===== config.mk =====
export PLATFORM = ihp-sg13g2
export DESIGN_NAME = alu_instr_feeder
export DESIGN_NICKNAME = d
export VERILOG_FILES = /design/src/rtl/alu_pkg.sv /design/src/rtl/alu_instr_fifo.sv /design/src/rtl/alu_instr_feeder.sv
export SDC_FILE = /design/constraint.sdc
export NUM_CORES = 1
export LEC_CHECK = 0
export ABC_AREA = 1
export ABC_CLOCK_PERIOD_IN_PS = 1900
export BUFFER_PORTS_ARGS = -buffer_cell sg13g2_buf_1
export CORE_MARGIN = 22
export CORE_UTILIZATION = 55
export CTS_BUF_LIST = sg13g2_buf_16
export CTS_CLUSTER_DIAMETER = 80
export DETAILED_ROUTE_END_ITERATION = 7
export HOLD_SLACK_MARGIN = 0.1
export PLACE_DENSITY = 0.73
export SYNTH_ARGS = -nofsm -noshare
export SYNTH_HDL_FRONTEND = slang
export SYNTH_SLANG_ARGS = --single-unit

===== constraint.sdc =====
create_clock -name clk -period 1.9 [get_ports clk]
set_input_delay 0.19 -clock clk [delete_from_list [all_inputs] [get_ports clk]]
set_output_delay 0.19 -clock clk [all_outputs]
set_load 0.02 [all_outputs]

===== src/rtl/alu_pkg.sv =====
// Shared ALU definitions: opcode encodings, the bubble instruction and the feeder FSM states.
package alu_pkg;

  localparam logic [3:0] OP_OR   = 4'd0;
  localparam logic [3:0] OP_AND  = 4'd1;
  localparam logic [3:0] OP_XOR  = 4'd2;
  localparam logic [3:0] OP_NOT  = 4'd3;
  localparam logic [3:0] OP_SHL  = 4'd4;
  localparam logic [3:0] OP_SHR  = 4'd5;
  localparam logic [3:0] OP_MOV  = 4'd6;
  localparam logic [3:0] OP_ADD  = 4'd7;
  localparam logic [3:0] OP_ADDC = 4'd8;
  localparam logic [3:0] OP_SUB  = 4'd9;
  localparam logic [3:0] OP_LDL  = 4'd10;
  localparam logic [3:0] OP_LDH  = 4'd11;
  localparam logic [3:0] OP_OUT  = 4'd12;
  localparam logic [3:0] OP_HALT = 4'd13;

  // OR R0,R0,R0: architecturally a no-op.
  localparam logic [11:0] BUBBLE_INSTR = 12'h000;

  typedef enum logic {RUN, HALTED} feeder_state_e;

endpackage


===== src/rtl/alu_instr_fifo.sv =====
// Synchronous FIFO with wrap-bit pointers; occupancy is derived from the pointer difference.
module alu_instr_fifo #(
  parameter int unsigned Width = 12,
  parameter int unsigned Depth = 8,
  localparam int unsigned PtrW = $clog2(Depth)
) (
  input  logic             clk_i,
  input  logic             rst_ni,
  input  logic             push_i,
  input  logic [Width-1:0] data_i,
  input  logic             pop_i,
  output logic [Width-1:0] head_o,
  output logic [PtrW:0]    count_o,
  output logic             full_o,
  output logic             empty_o
);

  logic [PtrW:0]    wptr_q, rptr_q;
  logic [Width-1:0] mem_q [Depth];

  always_ff @(posedge clk_i or negedge rst_ni) begin
    if (!rst_ni) begin
      wptr_q <= '0;
      rptr_q <= '0;
    end else begin
      if (push_i) wptr_q <= wptr_q + 1'b1;
      if (pop_i)  rptr_q <= rptr_q + 1'b1;
    end
  end

  // Storage needs no reset: entries are only visible between the pointers.
  always_ff @(posedge clk_i) begin
    if (push_i) mem_q[wptr_q[PtrW-1:0]] <= data_i;
  end

  assign head_o  = mem_q[rptr_q[PtrW-1:0]];
  assign count_o = wptr_q - rptr_q;
  assign full_o  = (count_o == (PtrW + 1)'(Depth));
  assign empty_o = (wptr_q == rptr_q);

endmodule


===== src/rtl/alu_instr_feeder.sv =====
// ALU front end: buffers pushed instructions and issues one registered instruction per clock,
// substituting bubbles when empty and freezing on halt until resume.
module alu_instr_feeder
  import alu_pkg::*;
#(
  parameter int unsigned instruction_width = 12,
  parameter int unsigned fifo_depth        = 8,
  parameter int unsigned count_width       = 16
) (
  input  logic                           clk,
  input  logic                           rst,
  input  logic [instruction_width-1:0]   in_instr,
  input  logic                           in_valid,
  output logic                           in_ready,
  input  logic                           halt_in,
  input  logic                           resume,
  output logic [instruction_width-1:0]   instruction,
  output logic                           issue_valid,
  output logic                           halted,
  output logic [$clog2(fifo_depth):0]    fifo_count,
  output logic [count_width-1:0]         issued_count
);

  feeder_state_e                 state_q;
  logic [instruction_width-1:0]  instr_q;
  logic                          valid_q;
  logic [count_width-1:0]        issued_q;

  logic                          push, pop, full, empty;
  logic [instruction_width-1:0]  head;

  assign in_ready = !full;
  assign push     = in_valid && in_ready;
  // Pop only when the head is actually being issued this edge.
  assign pop      = (state_q == RUN) && !halt_in && !empty;

  alu_instr_fifo #(
    .Width (instruction_width),
    .Depth (fifo_depth)
  ) u_fifo (
    .clk_i   (clk),
    .rst_ni  (rst),
    .push_i  (push),
    .data_i  (in_instr),
    .pop_i   (pop),
    .head_o  (head),
    .count_o (fifo_count),
    .full_o  (full),
    .empty_o (empty)
  );

  always_ff @(posedge clk or negedge rst) begin
    if (!rst) begin
      state_q  <= RUN;
      instr_q  <= instruction_width'(BUBBLE_INSTR);
      valid_q  <= 1'b0;
      issued_q <= '0;
    end else begin
      instr_q <= instruction_width'(BUBBLE_INSTR);
      valid_q <= 1'b0;
      unique case (state_q)
        RUN: begin
          if (halt_in) begin
            state_q <= HALTED;
          end else if (!empty) begin
            instr_q  <= head;
            valid_q  <= 1'b1;
            issued_q <= issued_q + 1'b1;
          end
        end
        HALTED: begin
          // Resume issues a bubble this edge; the first pop follows on the next.
          if (resume) state_q <= RUN;
        end
        default: state_q <= RUN;
      endcase
    end
  end

  assign instruction  = instr_q;
  assign issue_valid  = valid_q;
  assign halted       = (state_q == HALTED);
  assign issued_count = issued_q;

endmodule

Word level (Yosys, flattened, before mapping)
Memory sizes are Yosys's and may differ from the RTL's. Index checks and enable logic that the tools add are counted.

Memory bits (writable): 96. Bits in read-only memories: 0. Word-level logic and storage cells: 34. Register bits after elaboration: 38. Output and inout port bits: 35. Memories kept: 1. Bits in latches: 0.

Div/mod/pow operators: 0. Order comparisons: 0. Equality and inequality tests: 2. Multiply operators: 0. Multiplexer cells: 11. Add/subtract/negate cells: 4. Shifts and indexed selects: 0. Reduce and logical (&&, ||, !) cells: 7. Bitwise logic cells: 3.

Memories: u_fifo.mem_q (words 8, width 12, read ports 1, clocked after memory_dff 0, wr ports 1, line alu_instr_fifo.sv:19) `logic [Width-1:0] mem_q [Depth];`.

Operator list (count): $mux W12 (3); $add A16 B1 Y16 const B (1); $add A4 B1 Y4 const B (2); $mux W1 (7); $eq A4 B4 Y1 (1); $eq A4 B4 Y1 const B (1); $sub A4 B4 Y4 (1); $logic_and A1 B1 Y1 (3); $logic_not A1 Y1 (3); $not A1 Y1 (3); $reduce_and A3 Y1 (1); $pmux W1 S2 (1).

Longest topological paths before layout
Gate-level depths: netlist of the first run.

Word-level depth: 6. Depth in mapped cells: 16. Gate-level depth less buffers: 12.

Modules after synthesis
From an unflattened synthesis of the first run, not the netlist that was laid out.

Cells, all modules: 640. Area, all modules: 11359.9 µm².

By module, submodules not included: alu_instr_fifo (area an instance 9260.7 µm², instances 1, cells an instance 540); alu_instr_feeder (area an instance 2099.3 µm², instances 1, cells an instance 100).

Least setup slack after synthesis of the first run
Ideal clock, no wire load.

Path type: register to register. Start: register u_fifo.wptr_q[1]. End: memory u_fifo.mem_q[3][10]. Setup slack: 0.399 ns. Library setup time: 0.120 ns. Path buffers: 4. Period minus slack after synthesis: 1.501 ns. Data required time: 1.780 ns. Data arrival time: 1.382 ns. Cell stages (with the launch flop): 17. Cell sequence: dfrbpq_1 -> buf_16 -> inv_8 -> nand2_2 -> a21oi_2 -> nand2_2 -> nand2_2 -> xnor2_1 -> nand2_2 -> nand2_2 -> nor2_2 -> buf_8 -> nand3_1 -> buf_2 -> buf_8 -> nand2_2 -> nand2_1.

Longest elaborated chain between the ends: 6.

Ends and longest elaborated chain: start, declared (line alu_instr_fifo.sv:18) `logic [PtrW:0] wptr_q, rptr_q;`; start signal, assigned (line alu_instr_fifo.sv:26) `if (push_i) wptr_q <= wptr_q + 1'b1;`; $sub A4 B4 Y4 (line alu_instr_fifo.sv:37) `assign count_o = wptr_q - rptr_q;`; via fifo_count[3] (line alu_instr_feeder.sv:20) `output logic [$clog2(fifo_depth):0] fifo_count,`; $eq A4 B4 Y1 (line alu_instr_fifo.sv:38) `assign full_o = (count_o == (PtrW + 1)'(Depth));`; $logic_not A1 Y1 (line alu_instr_feeder.sv:32) `assign in_ready = !full;`; via in_ready (line alu_instr_feeder.sv:14) `output logic in_ready,`; $logic_and A1 B1 Y1 (line alu_instr_feeder.sv:33) `assign push = in_valid && in_ready;`; $mux W1 (line alu_instr_fifo.sv:33) `if (push_i) mem_q[wptr_q[PtrW-1:0]] <= data_i;`; $mux W1 (not written as such) (line alu_instr_fifo.sv:33); end, declared (line alu_instr_fifo.sv:19).

The timed path passes the listed nets, and every way through them passes these cells.

Worst setup path in the final report of the first run
Start: register u_fifo.wptr_q[1]. End: memory u_fifo.mem_q[2][9].

Longest elaborated chain between the ends: 6.

Ends and longest elaborated chain (line): $sub A4 B4 Y4 (alu_instr_fifo.sv:37); $eq A4 B4 Y1 (alu_instr_fifo.sv:38); $logic_not A1 Y1 (alu_instr_feeder.sv:32); $logic_and A1 B1 Y1 (alu_instr_feeder.sv:33); $mux W1 (alu_instr_fifo.sv:33); $mux W1 (not written as such) (alu_instr_fifo.sv:33).

Several ways; a longest one is shown, not always the timed one.

==> qor.json, run 1 <==
{
  "run_status": {
    "outcome": "finished with violations",
    "failed_checks": "max-fanout violations"
  },
  "final_layout": {
    "finalNonFillerCells": 895,
    "final_cell_area_sq_um": 15000,
    "layout.cells.most_common": "sg13g2_dfrbpq_1",
    "final_util_pct": 71.6,
    "layout_overhead_on_the_synthesized_area_pct": 28.2,
    "nNetsFinal": 908,
    "insertedDiodeCount": 0,
    "mostFrequentLayoutCells": "134 x sg13g2_dfrbpq_1, 116 x sg13g2_buf_1, 108 x sg13g2_nand2_1, 96 x sg13g2_tiehi, 75 x sg13g2_nand3_1",
    "drive_above_1_share_pct": 14.0
  },
  "critical_path": {
    "setup.worst_path.end_class": "flip-flop",
    "cp_slowest_stage_delay_ns": 0.30,
    "worstPathArrival_ns": 1.89,
    "slowest_stage": "sg13g2_dfrbpq_1",
    "path_cells": "inv_8, nor2_2, a21oi_2, nand2_2, nand2_2, xnor2_1, nand2_2, nand2_2, nor3_2, buf_1, nand3_1, nand2_2",
    "largest_fanout_on_the_critical_path": 8,
    "critPathKind": "reg -> reg",
    "required_ns": 2.06,
    "critPathTopFamily": "simple AND/OR/NAND/NOR gates",
    "path_common_cell": "sg13g2_nand2_2",
    "buf_inv_stages_crit_path": 2,
    "crit_path_start_kind": "flip-flop"
  },
  "placement": {
    "dp_hpwl_mm": 16.7,
    "setup_slack_placement_ns": 0.243,
    "finalWeightedCongestion": 0.516,
    "placement.cell_area_sq_um": 12700,
    "buffer_ports.inserted": 51,
    "post-place-cells": 839
  },
  "global_route": {
    "maximum_number_of_pins_on_one_net_before_global_route_repair": 17,
    "globalRouteTotalUtil_pct": 8.91,
    "grt_pass1_wl_mm": 36.6,
    "first_global_vias": 5368,
    "grt_remaining_overflow": 0,
    "antenna_found_initial": 0
  },
  "logic_synthesis": {
    "synth-compound-area-share_pct": 7.65,
    "synthSimpleGateAreaFrac_pct": 26.3,
    "synthCells": 669,
    "yosys.area.top_type_share_pct": 56.3,
    "post_synth_instance_area_sq_um": 11700,
    "yosysSeqAreaShare_pct": 56.3,
    "largest_family_of_logic_cells_by_synthesized_area": "simple AND/OR/NAND/NOR gates",
    "synth.ff_latch_count": 134,
    "syn-mean-instance-area_sq_um": 17.4,
    "synthDominantAreaCellType": "sg13g2_dfrbpq_1",
    "post_synth_main_area_contributors": "sg13g2_dfrbpq_1 56%, sg13g2_nand2_1 6.7%, sg13g2_nand3_1 5.8%, sg13g2_nand2_2 5.5%, sg13g2_o21ai_1 4.7%",
    "synth-warning-count": 1,
    "multiplexer_area_fraction_after_synthesis_pct": 0.311,
    "xor_and_xnor_area_share_after_synthesis_pct": 3.11,
    "synthDistinctLibCells": 33
  },
  "sta": {
    "report.final.setup_viol": 0,
    "timing.final.crit_share_pct": 90.9,
    "rsz_0062_raised_after_global_routing": "false",
    "timing_max_transition_violations_final": 0,
    "fanout_violations": 1,
    "slew_headroom_pct": 87.8,
    "tightest_slew_ns": 0.307,
    "fin_setup_tns_ns": 0,
    "achievable_frequency_mhz": 579,
    "final.setup.worst_slack_ns": 0.174,
    "finalHoldViolations": 0,
    "whs_ns": 0.118,
    "skew_ns": 0.00445,
    "fin_crit_ns": 1.73
  },
  "die": {
    "initial_utilization_pct": 55.8,
    "num_tap_cells": 0,
    "placementRows": 38,
    "dieArea_sq_um": 36000,
    "floorplan.io_pins": 52,
    "core_sq_um": 20900,
    "die-height_microns": 190,
    "die_x_microns": 190
  },
  "drt": {
    "routed_wire_length_per_instance_microns": 25.9,
    "wirelength_metal2_mm": 13.0,
    "metal4_length_microns": 856,
    "route.antenna.remaining_nets": 0,
    "wl_metal3_mm": 9.30,
    "drt-initial-drc-count": 217,
    "via_total_after_detailed_routing": 5219,
    "pre_antenna_drt_iters": 4,
    "totalWireLength_mm": 23.1,
    "avgViaCountPerCell": 5.83,
    "remaining_drc_errors": 0
  },
  "cts": {
    "cts_htree_levels": 5,
    "cts_root_buffer_type": "sg13g2_buf_16",
    "cts.path.max_buffers": 3,
    "inserted_clock_buffers": 49,
    "cts.reportedPaths.clkPinSlew_ns": 0.02,
    "clock_tree_from_tritoncts": "built",
    "clock_sink_count": 134,
    "ctsResizeCount": 0,
    "insertion_delay_ns": 0.28
  },
  "power_and_ir_drop": {
    "cellPowerDensity_nw_per_um2": 922,
    "finalPower_mw": 13.8,
    "power.ir.vdd_worst_uv": 21500,
    "leakagePower_nw": 501
  },
  "min_path": {
    "hold_class": "in -> reg"
  },
  "run": {
    "max_cap_viol_count": 0
  }
}
==> registers in the layout (all words and copies together) (netlist names) <==
name,flops
halted,1
instruction,12
u_fifo.mem_q,96
issue_valid,1
u_fifo.rptr_q,4
u_fifo.wptr_q,4
issued_count,16
==> worst min-delay path, stage by stage <==
cell            delay, ns
sg13g2_buf_1         0.05
sg13g2_nor2_1        0.05
sg13g2_a21oi_1       0.05
==> final timing paths <==
| path | start | to | slack, ns | cells past startpoint |
|---|---|---|---|---|
| setup reg to reg | u_fifo.wptr_q[1] | u_fifo.mem_q[2][9] | 0.17 | 12 |
| min in group asynchronous | rst | instruction[2] | 0.22 | 1 |
| hold / removal | halt_in | halted | 0.12 | 3 |
| setup / recovery | u_fifo.wptr_q[1] | u_fifo.mem_q[2][9] | 0.17 | 12 |
| hold reg to reg | issued_count[15] | issued_count[15] | 0.28 | 1 |
| max in group asynchronous | rst | u_fifo.wptr_q[2] | 1.21 | 3 |
==> what timing repair did <==
| action | 4_1_cts | 5_1_grt |
|---|---|---|
| setup buffers | 0 | 0 |
| endpoints found under the setup margin | 0 | 0 |
| hold buffers | 1 | 0 |
| hold endpoints to repair | 1 | 0 |
==> power breakdown <==
group	internal [mW]	switching, mW
Clock	3.74	1.23
Sequential	5.35	0.468
Combinational	1.14	1.87
Total	10.2	3.57
==> cells by family (layout without fill, tap and decap cells) <==
group,Yosys count,after routing
flops,134,134
other cells,1,96
xor+xnor,25,25
simple gates,341,341
buf+inv,74,205
compound gates,92,92
mux,2,2
==> layer usage <==
layer	vias to the layer above	global-route usage, %	part of all wire [%]
Metal5	-	0	0
Metal3	138	12.9	40
Metal4	0	0	3.7
Metal2	2403	24.0	56
Metal1	2678	-	-
==> cell type report <==
| cell class | instances | area [sq um] |
|---|---|---|
| Clock buffer | 49 | 2220 |
| Clock inverter | 6 | 32.7 |
| Fill cell | 897 | 5930 |
| Inverter | 30 | 189 |
| Multi-Input combinational cell | 460 | 4360 |
| Sequential cell | 134 | 6560 |
| Tie cell | 96 | 697 |
| Timing Repair Buffer | 120 | 891 |
==> Yosys cell counts (all sizes together) <==
master / number
a21o: 2
and2: 1
and3: 10
nand2b: 45
nand2: 167
o21ai: 60
dfrbpq: 134
nor3: 7
inv: 30
mux2: 2
a221oi: 5
tiehi: 1
nor2: 19
nand4: 14
xor2: 5
nand3: 75
buf: 44
xnor2: 20
nor2b: 3
a21oi: 15
a22oi: 10
No activity file was read; power rests on OpenSTA's default activity.
==> inputs of run 2 (changes only) <==
--- a/config.mk
+++ b/config.mk
@@ -8,13 +8,14 @@
 export ABC_AREA = 1
 export ABC_CLOCK_PERIOD_IN_PS = 1900
 export BUFFER_PORTS_ARGS = -buffer_cell sg13g2_buf_1
+export CAP_MARGIN = 25
 export CORE_MARGIN = 22
-export CORE_UTILIZATION = 55
+export CORE_UTILIZATION = 59
 export CTS_BUF_LIST = sg13g2_buf_16
 export CTS_CLUSTER_DIAMETER = 80
 export DETAILED_ROUTE_END_ITERATION = 7
 export HOLD_SLACK_MARGIN = 0.1
-export PLACE_DENSITY = 0.73
+export PLACE_DENSITY = 0.78
 export SYNTH_ARGS = -nofsm -noshare
 export SYNTH_HDL_FRONTEND = slang
 export SYNTH_SLANG_ARGS = --single-unit
==> qor.json, run 2 (synthesized netlist as in run 1, its figures left out) <==
{
  "power_and_ir_drop": {
    "share_seq_of_total_power": {"value": 42.1, "unit": "%", "change": "was 42.2%"},
    "finalPower": {"value": 13.9, "unit": "mW", "change": "was 13.8 mW"},
    "power.ir.vdd_worst": {"value": 10400, "unit": "uV", "change": "was 21500 uV"},
    "leakagePower": {"value": 427, "unit": "nW", "change": "was 501 nW"},
    "netSwitchingFraction": {"value": 26.1, "unit": "%", "change": "was 25.9%"},
    "power_report.internal_total": {"value": 10.2, "unit": "mW", "change": "about the same"},
    "clock_power_share": {"value": 35.9, "unit": "%", "change": "was 36.0%"},
    "cellPowerDensity": {"value": 924, "unit": "nW/um^2", "change": "was 922 nW/um^2"},
    "power_switching": {"value": 3.61, "unit": "mW", "change": "was 3.57 mW"},
    "combPwrFrac": {"value": 21.9, "unit": "%", "change": "was 21.8%"}
  },
  "final_layout": {
    "nNetsFinal": {"value": 910, "change": "was 908"},
    "drive_above_1_share": {"value": 14.0, "unit": "%", "change": "about the same"},
    "insertedDiodeCount": {"value": 0, "change": "unchanged"},
    "fill_cells": {"value": 747, "change": "was 897"},
    "final_cell_area": {"value": 15000, "unit": "sq um", "change": "about the same"},
    "layout.cells.most_common": {"value": "sg13g2_dfrbpq_1", "change": "unchanged"},
    "ff_latch_area": {"value": 6560, "unit": "sq um", "change": "unchanged"},
    "largest_register_ffs": {"value": 96, "change": "unchanged"},
    "mostFrequentLayoutCells": {"value": "134 x sg13g2_dfrbpq_1, 116 x sg13g2_buf_1, 108 x sg13g2_nand2_1, 96 x sg13g2_tiehi, 75 x sg13g2_nand3_1", "change": "unchanged"},
    "layout_overhead_on_the_synthesized_area": {"value": 28.5, "unit": "%", "change": "was 28.2%"},
    "multiInputGateArea": {"value": 4360, "unit": "sq um", "change": "unchanged"},
    "final_util": {"value": 76.5, "unit": "%", "change": "was 71.6%"}
  },
  "run_status": {
    "failed_checks": {"value": "max-fanout violations", "change": "unchanged"},
    "outcome": {"value": "finished with violations", "change": "unchanged"}
  },
  "cts": {
    "inserted_clock_buffers": {"value": 49, "change": "unchanged"},
    "cts_htree_levels": {"value": 5, "change": "unchanged"},
    "cts.path.max_buffers": {"value": 3, "change": "unchanged"},
    "clock_sink_count": {"value": 134, "change": "unchanged"},
    "insertion_delay": {"value": 0.29, "unit": "ns", "change": "was 0.28 ns"},
    "cts_root_buffer_type": {"value": "sg13g2_buf_16", "change": "unchanged"},
    "cts.reportedPaths.clkPinSlew": {"value": 0.02, "unit": "ns", "change": "about the same"},
    "clock_tree_from_tritoncts": {"value": "built", "change": "unchanged"}
  },
  "min_path": {
    "hold-path-cell-count": {"value": 3, "change": "unchanged"},
    "min-delay-start": {"value": "in_instr[10]", "change": "was halt_in"},
    "worstHoldEndpoint": {"value": "u_fifo.mem_q[3][10]", "change": "was halted"},
    "hold_class": {"value": "in -> reg", "change": "unchanged"}
  },
  "die": {
    "die_x": {"value": 185, "unit": "microns", "change": "was 190 microns"},
    "placementRows": {"value": 37, "change": "was 38"},
    "initial_utilization": {"value": 59.5, "unit": "%", "change": "was 55.8%"},
    "core": {"value": 19600, "unit": "sq um", "change": "was 20900 sq um"},
    "die-height": {"value": 185, "unit": "microns", "change": "was 190 microns"},
    "num_tap_cells": {"value": 0, "change": "unchanged"},
    "dieArea": {"value": 34100, "unit": "sq um", "change": "was 36000 sq um"},
    "floorplan.io_pins": {"value": 52, "change": "unchanged"}
  },
  "drt": {
    "drt-initial-drc-count": {"value": 297, "change": "was 217"},
    "via_total_after_detailed_routing": {"value": 5320, "change": "was 5219"},
    "routed_wire_length_per_instance": {"value": 26.0, "unit": "microns", "change": "was 25.9 microns"},
    "route.antenna.remaining_nets": {"value": 0, "change": "unchanged"},
    "pre_antenna_drt_iters": {"value": 4, "change": "unchanged"},
    "avgViaCountPerCell": {"value": 5.93, "change": "was 5.83"},
    "remaining_drc_errors": {"value": 0, "change": "unchanged"},
    "totalWireLength": {"value": 23.3, "unit": "mm", "change": "was 23.1 mm"}
  },
  "sta": {
    "report.final.setup_viol": {"value": 0, "change": "unchanged"},
    "rsz_0062_raised_after_global_routing": {"value": "false", "change": "unchanged"},
    "timing_max_transition_violations_final": {"value": 0, "change": "unchanged"},
    "fin_crit": {"value": 1.72, "unit": "ns", "change": "was 1.73 ns"},
    "fanout_violations": {"value": 1, "change": "unchanged"},
    "fin_setup_tns": {"value": 0, "unit": "ns", "change": "unchanged"},
    "slew_headroom": {"value": 82.7, "unit": "%", "change": "was 87.8%"},
    "achievable_frequency": {"value": 581, "unit": "MHz", "change": "was 579 MHz"},
    "timing.final.crit_share": {"value": 90.6, "unit": "%", "change": "was 90.9%"},
    "skew": {"value": 0.00639, "unit": "ns", "change": "was 0.00445 ns"},
    "final.setup.worst_slack": {"value": 0.179, "unit": "ns", "change": "was 0.174 ns"},
    "tightest_slew": {"value": 0.433, "unit": "ns", "change": "was 0.307 ns"},
    "finalHoldViolations": {"value": 0, "change": "unchanged"}
  },
  "critical_path": {
    "crit_path_start_kind": {"value": "flip-flop", "change": "unchanged"},
    "rrSetupSlack": {"value": 0.18, "unit": "ns", "change": "was 0.17 ns"},
    "rr_endpoint": {"value": "u_fifo.mem_q[3][8]", "change": "was u_fifo.mem_q[2][9]"},
    "r2r.worst_path.cells": {"value": 12, "change": "unchanged"},
    "worstPathArrival": {"value": 1.88, "unit": "ns", "change": "was 1.89 ns"},
    "cp_slowest_stage_delay": {"value": 0.28, "unit": "ns", "change": "was 0.30 ns"},
    "slowest_stage": {"value": "sg13g2_dfrbpq_1", "change": "unchanged"},
    "path_cells": {"value": "inv_4, nor2_2, nor2_2, xnor2_1, nor2b_2, nand2_2, nand2_2, nor2_2, buf_1, buf_2, nand4_1, nand2_1", "change": "was inv_8, nor2_2, a21oi_2, nand2_2, nand2_2, xnor2_1, nand2_2, nand2_2, nor3_2, buf_1, nand3_1, nand2_2"},
    "r2r_start": {"value": "u_fifo.rptr_q[2]", "change": "was u_fifo.wptr_q[1]"},
    "critPathKind": {"value": "reg -> reg", "change": "unchanged"},
    "largest_fanout_on_the_critical_path": {"value": 8, "change": "unchanged"},
    "required": {"value": 2.06, "unit": "ns", "change": "about the same"},
    "path_common_cell": {"value": "sg13g2_nor2_2", "change": "was sg13g2_nand2_2"},
    "setup.worst_path.end_class": {"value": "flip-flop", "change": "unchanged"}
  },
  "run": {
    "max_cap_viol_count": {"value": 0, "change": "unchanged"}
  },
  "placement": {
    "placement.cell_area": {"value": 12700, "unit": "sq um", "change": "about the same"},
    "finalWeightedCongestion": {"value": 0.508, "change": "was 0.516"},
    "buffer_ports.inserted": {"value": 51, "change": "unchanged"},
    "setup_slack_placement": {"value": 0.219, "unit": "ns", "change": "was 0.243 ns"},
    "dp_hpwl": {"value": 16.7, "unit": "mm", "change": "about the same"}
  },
  "global_route": {
    "globalRouteTotalUtil": {"value": 9.38, "unit": "%", "change": "was 8.91%"},
    "grt_pass1_wl": {"value": 36.4, "unit": "mm", "change": "was 36.6 mm"},
    "first_global_vias": {"value": 5426, "change": "was 5368"},
    "antenna_found_initial": {"value": 0, "change": "unchanged"},
    "grt_remaining_overflow": {"value": 0, "change": "unchanged"},
    "maximum_number_of_pins_on_one_net_before_global_route_repair": {"value": 17, "change": "unchanged"}
  }
}
==> run 2: cell count changes in the layout (fill, tap and decap cells not counted), sizes merged <==
cell	change
dlygate4sd3	+1
buf	+1
==> run 2: repair_timing <==
item | in CTS | in global routing
setup buffers | 0 | 0
setup endpoints to repair | 0 | 4
hold endpoints to repair | 1 | 1
hold buffers | 1 | 1
gates resized for setup | 0 | 1
==> run 2: critical path: cells and delay by family, from the launching register on <==
| family | cells | cell delay, ns |
|---|---|---|
| xor gates and xnor gates | 1 | 0.13 |
| buffers and inverters | 3 | 0.47 |
| DFF | 1 | 0.28 |
| and+or+nand+nor | 8 | 0.72 |
==> run 2: how the worst max path moves through the flow <==
stage	to	startpoint	slack, ns	cells past startpoint
after floorplan	u_fifo.mem_q[3][10]	u_fifo.wptr_q[1]	0.40	16
after global placement	instruction[7]	u_fifo.rptr_q[0]	0.33	8
after detailed placement	u_fifo.mem_q[3][8]	u_fifo.rptr_q[2]	0.22	12
after CTS	u_fifo.mem_q[3][8]	u_fifo.rptr_q[2]	0.16	12
after global routing	u_fifo.mem_q[3][5]	u_fifo.rptr_q[2]	0.03	12
final	u_fifo.mem_q[3][8]	u_fifo.rptr_q[2]	0.18	12
==> run 2: per-layer routing <==
metal   up-vias  part of all wire (%)  global-route usage [%]  routed length (microns)
Metal5        -                 0.064                       0                       15
Metal4        3                   4.3                   0.481                     1000
Metal3      168                    41                    13.7                     9490
Metal2     2466                    55                    24.7                    12800
Metal1     2683                     -                       -                        -
==> run 2: area by class of cell <==
cell class                 instances  share of cell area (%)
timing repair buffer             122                    6.17
multi-input combinational        460                    29.1
inverter                          30                    1.26
sequential                       134                    43.8
clock inverter                     6                   0.218
clock buffer                      49                    14.8
tie                               96                    4.65
==> run 2: power groups by stage <==
stage	Sequential, mW	Clock (mW)	Combinational [mW]
2_1_floorplan	5.73	0	2.25
3_3_place_gp	5.81	0	2.81
3_5_place_dp	5.84	0	2.93
4_1_cts	5.83	4.99	3.01
5_1_grt	5.91	5.14	3.37
6_report	5.84	4.98	3.04
==> run 2: through the flow <==
step | cells | hold WS [ns]
after floorplan | 764 | 0.265
after global placement | 840 | 0.273
after detailed placement | 840 | 0.277
after CTS | 896 | 0.100
after global routing | 897 | 0.128
final | 897 | 0.134
==> inputs of run 3 (changes only) <==
--- a/config.mk
+++ b/config.mk
@@ -15,7 +15,7 @@
 export CTS_CLUSTER_DIAMETER = 80
 export DETAILED_ROUTE_END_ITERATION = 7
 export HOLD_SLACK_MARGIN = 0.1
-export PLACE_DENSITY = 0.78
+export PLACE_DENSITY = 0.92
 export SYNTH_ARGS = -nofsm -noshare
 export SYNTH_HDL_FRONTEND = slang
 export SYNTH_SLANG_ARGS = --single-unit
==> qor.json, run 3 (synthesized netlist as in run 1, its figures left out) <==
{
  "die": {
    "num_tap_cells": {"value": 0, "change": "unchanged"},
    "placementRows": {"value": 37, "change": "unchanged"},
    "die_x": {"value": 185, "unit": "microns", "change": "unchanged"},
    "initial_utilization": {"value": 59.5, "unit": "%", "change": "unchanged"},
    "die-height": {"value": 185, "unit": "microns", "change": "unchanged"},
    "dieArea": {"value": 34100, "unit": "sq um", "change": "unchanged"},
    "floorplan.io_pins": {"value": 52, "change": "unchanged"},
    "core": {"value": 19600, "unit": "sq um", "change": "unchanged"}
  },
  "final_layout": {
    "final_cell_area": {"value": 15000, "unit": "sq um", "change": "about the same"},
    "largest_register_ffs": {"value": 96, "change": "unchanged"},
    "insertedDiodeCount": {"value": 0, "change": "unchanged"},
    "layout_overhead_on_the_synthesized_area": {"value": 28.5, "unit": "%", "change": "about the same"},
    "drive_above_1_share": {"value": 14.5, "unit": "%", "change": "was 14.0%"},
    "nNetsFinal": {"value": 908, "change": "was 910"},
    "layout.cells.most_common": {"value": "sg13g2_dfrbpq_1", "change": "unchanged"},
    "mostFrequentLayoutCells": {"value": "134 x sg13g2_dfrbpq_1, 110 x sg13g2_buf_1, 108 x sg13g2_nand2_1, 96 x sg13g2_tiehi, 75 x sg13g2_nand3_1", "change": "was 134 x sg13g2_dfrbpq_1, 116 x sg13g2_buf_1, 108 x sg13g2_nand2_1, 96 x sg13g2_tiehi, 75 x sg13g2_nand3_1"}
  },
  "cts": {
    "cts.reportedPaths.clkPinSlew": {"value": 0.02, "unit": "ns", "change": "about the same"},
    "insertion_delay": {"value": 0.28, "unit": "ns", "change": "was 0.29 ns"},
    "clock_tree_from_tritoncts": {"value": "built", "change": "unchanged"},
    "cts_htree_levels": {"value": 5, "change": "unchanged"},
    "cts_root_buffer_type": {"value": "sg13g2_buf_16", "change": "unchanged"},
    "inserted_clock_buffers": {"value": 49, "change": "unchanged"},
    "cts.path.max_buffers": {"value": 3, "change": "unchanged"},
    "clock_sink_count": {"value": 134, "change": "unchanged"}
  },
  "global_route": {
    "grtUsagemetal4": {"value": 1.50, "unit": "%", "change": "was 0.481%"},
    "maximum_number_of_pins_on_one_net_before_global_route_repair": {"value": 17, "change": "unchanged"},
    "grt_remaining_overflow": {"value": 0, "change": "unchanged"},
    "first_global_vias": {"value": 5616, "change": "was 5426"},
    "top_usage_layer": {"value": "Metal2", "change": "unchanged"},
    "metal2_usage": {"value": 28.4, "unit": "%", "change": "was 24.7%"},
    "grt_pass1_wl": {"value": 40.3, "unit": "mm", "change": "was 36.4 mm"},
    "antenna_found_initial": {"value": 0, "change": "unchanged"},
    "globalRoutemetal3Util": {"value": 13.8, "unit": "%", "change": "was 13.7%"},
    "globalRouteTotalUtil": {"value": 10.4, "unit": "%", "change": "was 9.38%"}
  },
  "power_and_ir_drop": {
    "leakagePower": {"value": 434, "unit": "nW", "change": "was 427 nW"},
    "share_seq_of_total_power": {"value": 41.7, "unit": "%", "change": "was 42.1%"},
    "power_report.internal_total": {"value": 10.2, "unit": "mW", "change": "about the same"},
    "combPwrFrac": {"value": 22.4, "unit": "%", "change": "was 21.9%"},
    "cellPowerDensity": {"value": 940, "unit": "nW/um^2", "change": "was 924 nW/um^2"},
    "clock_power_share": {"value": 35.8, "unit": "%", "change": "was 35.9%"},
    "netSwitchingFraction": {"value": 27.2, "unit": "%", "change": "was 26.1%"},
    "power.ir.vdd_worst": {"value": 16000, "unit": "uV", "change": "was 10400 uV"},
    "power_switching": {"value": 3.83, "unit": "mW", "change": "was 3.61 mW"}
  },
  "drt": {
    "drt-initial-drc-count": {"value": 397, "change": "was 297"},
    "routed_wire_length_per_instance": {"value": 29.2, "unit": "microns", "change": "was 26.0 microns"},
    "remaining_drc_errors": {"value": 0, "change": "unchanged"},
    "via_total_after_detailed_routing": {"value": 5684, "change": "was 5320"},
    "pre_antenna_drt_iters": {"value": 6, "change": "was 4"},
    "totalWireLength": {"value": 26.1, "unit": "mm", "change": "was 23.3 mm"},
    "avgViaCountPerCell": {"value": 6.35, "change": "was 5.93"},
    "route.antenna.remaining_nets": {"value": 0, "change": "unchanged"}
  },
  "sta": {
    "slew_headroom": {"value": 82.6, "unit": "%", "change": "was 82.7%"},
    "timing_max_transition_violations_final": {"value": 0, "change": "unchanged"},
    "whs": {"value": 0.132, "unit": "ns", "change": "was 0.134 ns"},
    "tightest_slew": {"value": 0.435, "unit": "ns", "change": "was 0.433 ns"},
    "timing.final.crit_share": {"value": 95.2, "unit": "%", "change": "was 90.6%"},
    "finalHoldViolations": {"value": 0, "change": "unchanged"},
    "rsz_0062_raised_after_global_routing": {"value": "false", "change": "unchanged"},
    "achievable_frequency": {"value": 553, "unit": "MHz", "change": "was 581 MHz"},
    "fin_crit": {"value": 1.81, "unit": "ns", "change": "was 1.72 ns"},
    "report.final.setup_viol": {"value": 0, "change": "unchanged"},
    "fanout_violations": {"value": 1, "change": "unchanged"},
    "fin_setup_tns": {"value": 0, "unit": "ns", "change": "unchanged"},
    "skew": {"value": 0.00803, "unit": "ns", "change": "was 0.00639 ns"}
  },
  "critical_path": {
    "slowest_stage": {"value": "sg13g2_dfrbpq_1", "change": "unchanged"},
    "largest_fanout_on_the_critical_path": {"value": 7, "change": "was 8"},
    "critPathTopFamily": {"value": "simple AND/OR/NAND/NOR gates", "change": "unchanged"},
    "crit_path_start_kind": {"value": "flip-flop", "change": "unchanged"},
    "worstPathArrival": {"value": 1.94, "unit": "ns", "change": "was 1.88 ns"},
    "path_cells": {"value": "buf_1, nor2_2, nor2_2, xnor2_1, nor2b_2, nand2_2, nand2_2, nor2_2, nand2_2, buf_1, o21ai_1", "change": "was inv_4, nor2_2, nor2_2, xnor2_1, nor2b_2, nand2_2, nand2_2, nor2_2, buf_1, buf_2, nand4_1, nand2_1"},
    "buf_inv_stages_crit_path": {"value": 2, "change": "was 3"},
    "setup.worst_path.end_class": {"value": "flip-flop", "change": "unchanged"},
    "cp_slowest_stage_delay": {"value": 0.24, "unit": "ns", "change": "was 0.28 ns"},
    "required": {"value": 2.03, "unit": "ns", "change": "was 2.06 ns"},
    "critPathKind": {"value": "reg -> reg", "change": "unchanged"},
    "critPathLaunch": {"value": "u_fifo.wptr_q[2]", "change": "was u_fifo.rptr_q[2]"},
    "r2r_start": {"value": "u_fifo.wptr_q[2]", "change": "was u_fifo.rptr_q[2]"}
  },
  "min_path": {
    "hold_class": {"value": "in -> reg", "change": "unchanged"},
    "min-delay-start": {"value": "in_instr[6]", "change": "was in_instr[10]"}
  },
  "run_status": {
    "failed_checks": {"value": "max-fanout violations", "change": "unchanged"},
    "outcome": {"value": "finished with violations", "change": "unchanged"}
  },
  "placement": {
    "finalWeightedCongestion": {"value": 0.504, "change": "was 0.508"},
    "placement.cell_area": {"value": 12700, "unit": "sq um", "change": "about the same"},
    "dp_hpwl": {"value": 16.3, "unit": "mm", "change": "was 16.7 mm"},
    "buffer_ports.inserted": {"value": 51, "change": "unchanged"}
  },
  "run": {
    "max_cap_viol_count": {"value": 0, "change": "unchanged"}
  }
}
==> run 3: final timing paths <==
kind                                 endpoint  slack (ns)  cells past startpoint
setup / recovery           u_fifo.mem_q[1][2]        0.09                     11
hold / removal             u_fifo.mem_q[6][6]        0.13                      3
setup reg to reg           u_fifo.mem_q[1][2]        0.09                     11
hold reg to reg              issued_count[15]        0.29                      1
max in group asynchronous      instruction[9]        1.22                      3
min in group asynchronous      instruction[1]        0.19                      1
==> run 3: tightest hold or removal path, cell delays in order <==
cell and delay [ns]:
sg13g2_buf_1 0.08, sg13g2_nand3_1 0.06, sg13g2_nand2_2 0.04
==> run 3: final cells by class <==
type | count | area [sq um]
sequential | 134 | 6560
fill | 718 | 4620
multi-input combinational | 460 | 4360
clock buffer | 49 | 2220
timing repair buffer | 120 | 918
tie | 96 | 697
inverter | 30 | 189
clock inverter | 6 | 32.7
==> run 3: layer usage <==
layer | part of all wire (%) | vias up | wire, microns
Metal3 | 37 | 378 | 9770
Metal2 | 53 | 2624 | 13800
Metal1 | - | 2677 | -
Metal4 | 9.8 | 5 | 2560
Metal5 | 0.14 | - | 36
==> run 3: per-stage QoR <==
stage	setup WS (ns)	std cells	power (mW)	utilization [%]
after global placement	0.346	836	8.58	64.6
after CTS	0.132	893	14.0	76.3
after floorplan	0.399	764	7.98	-
after detailed placement	0.254	836	8.75	64.6
final	0.0908	895	14.1	76.4
after global routing	0.00479	895	14.6	76.4
==> run 3: what timing repair did <==
item | in CTS | in global routing
hold endpoints to repair | 1 | 0
gates resized for setup | 0 | 1
hold buffers | 2 | 0
setup buffers | 0 | 2
endpoints found under the setup margin | 0 | 1
==> run 3: power by group through the flow <==
stage | Clock [mW] | Combinational [mW] | Sequential [mW]
4_1_cts | 5.05 | 3.08 | 5.86
3_3_place_gp | 0 | 2.77 | 5.81
3_5_place_dp | 0 | 2.90 | 5.85
6_report | 5.05 | 3.16 | 5.87
5_1_grt | 5.19 | 3.44 | 5.94
2_1_floorplan | 0 | 2.25 | 5.73
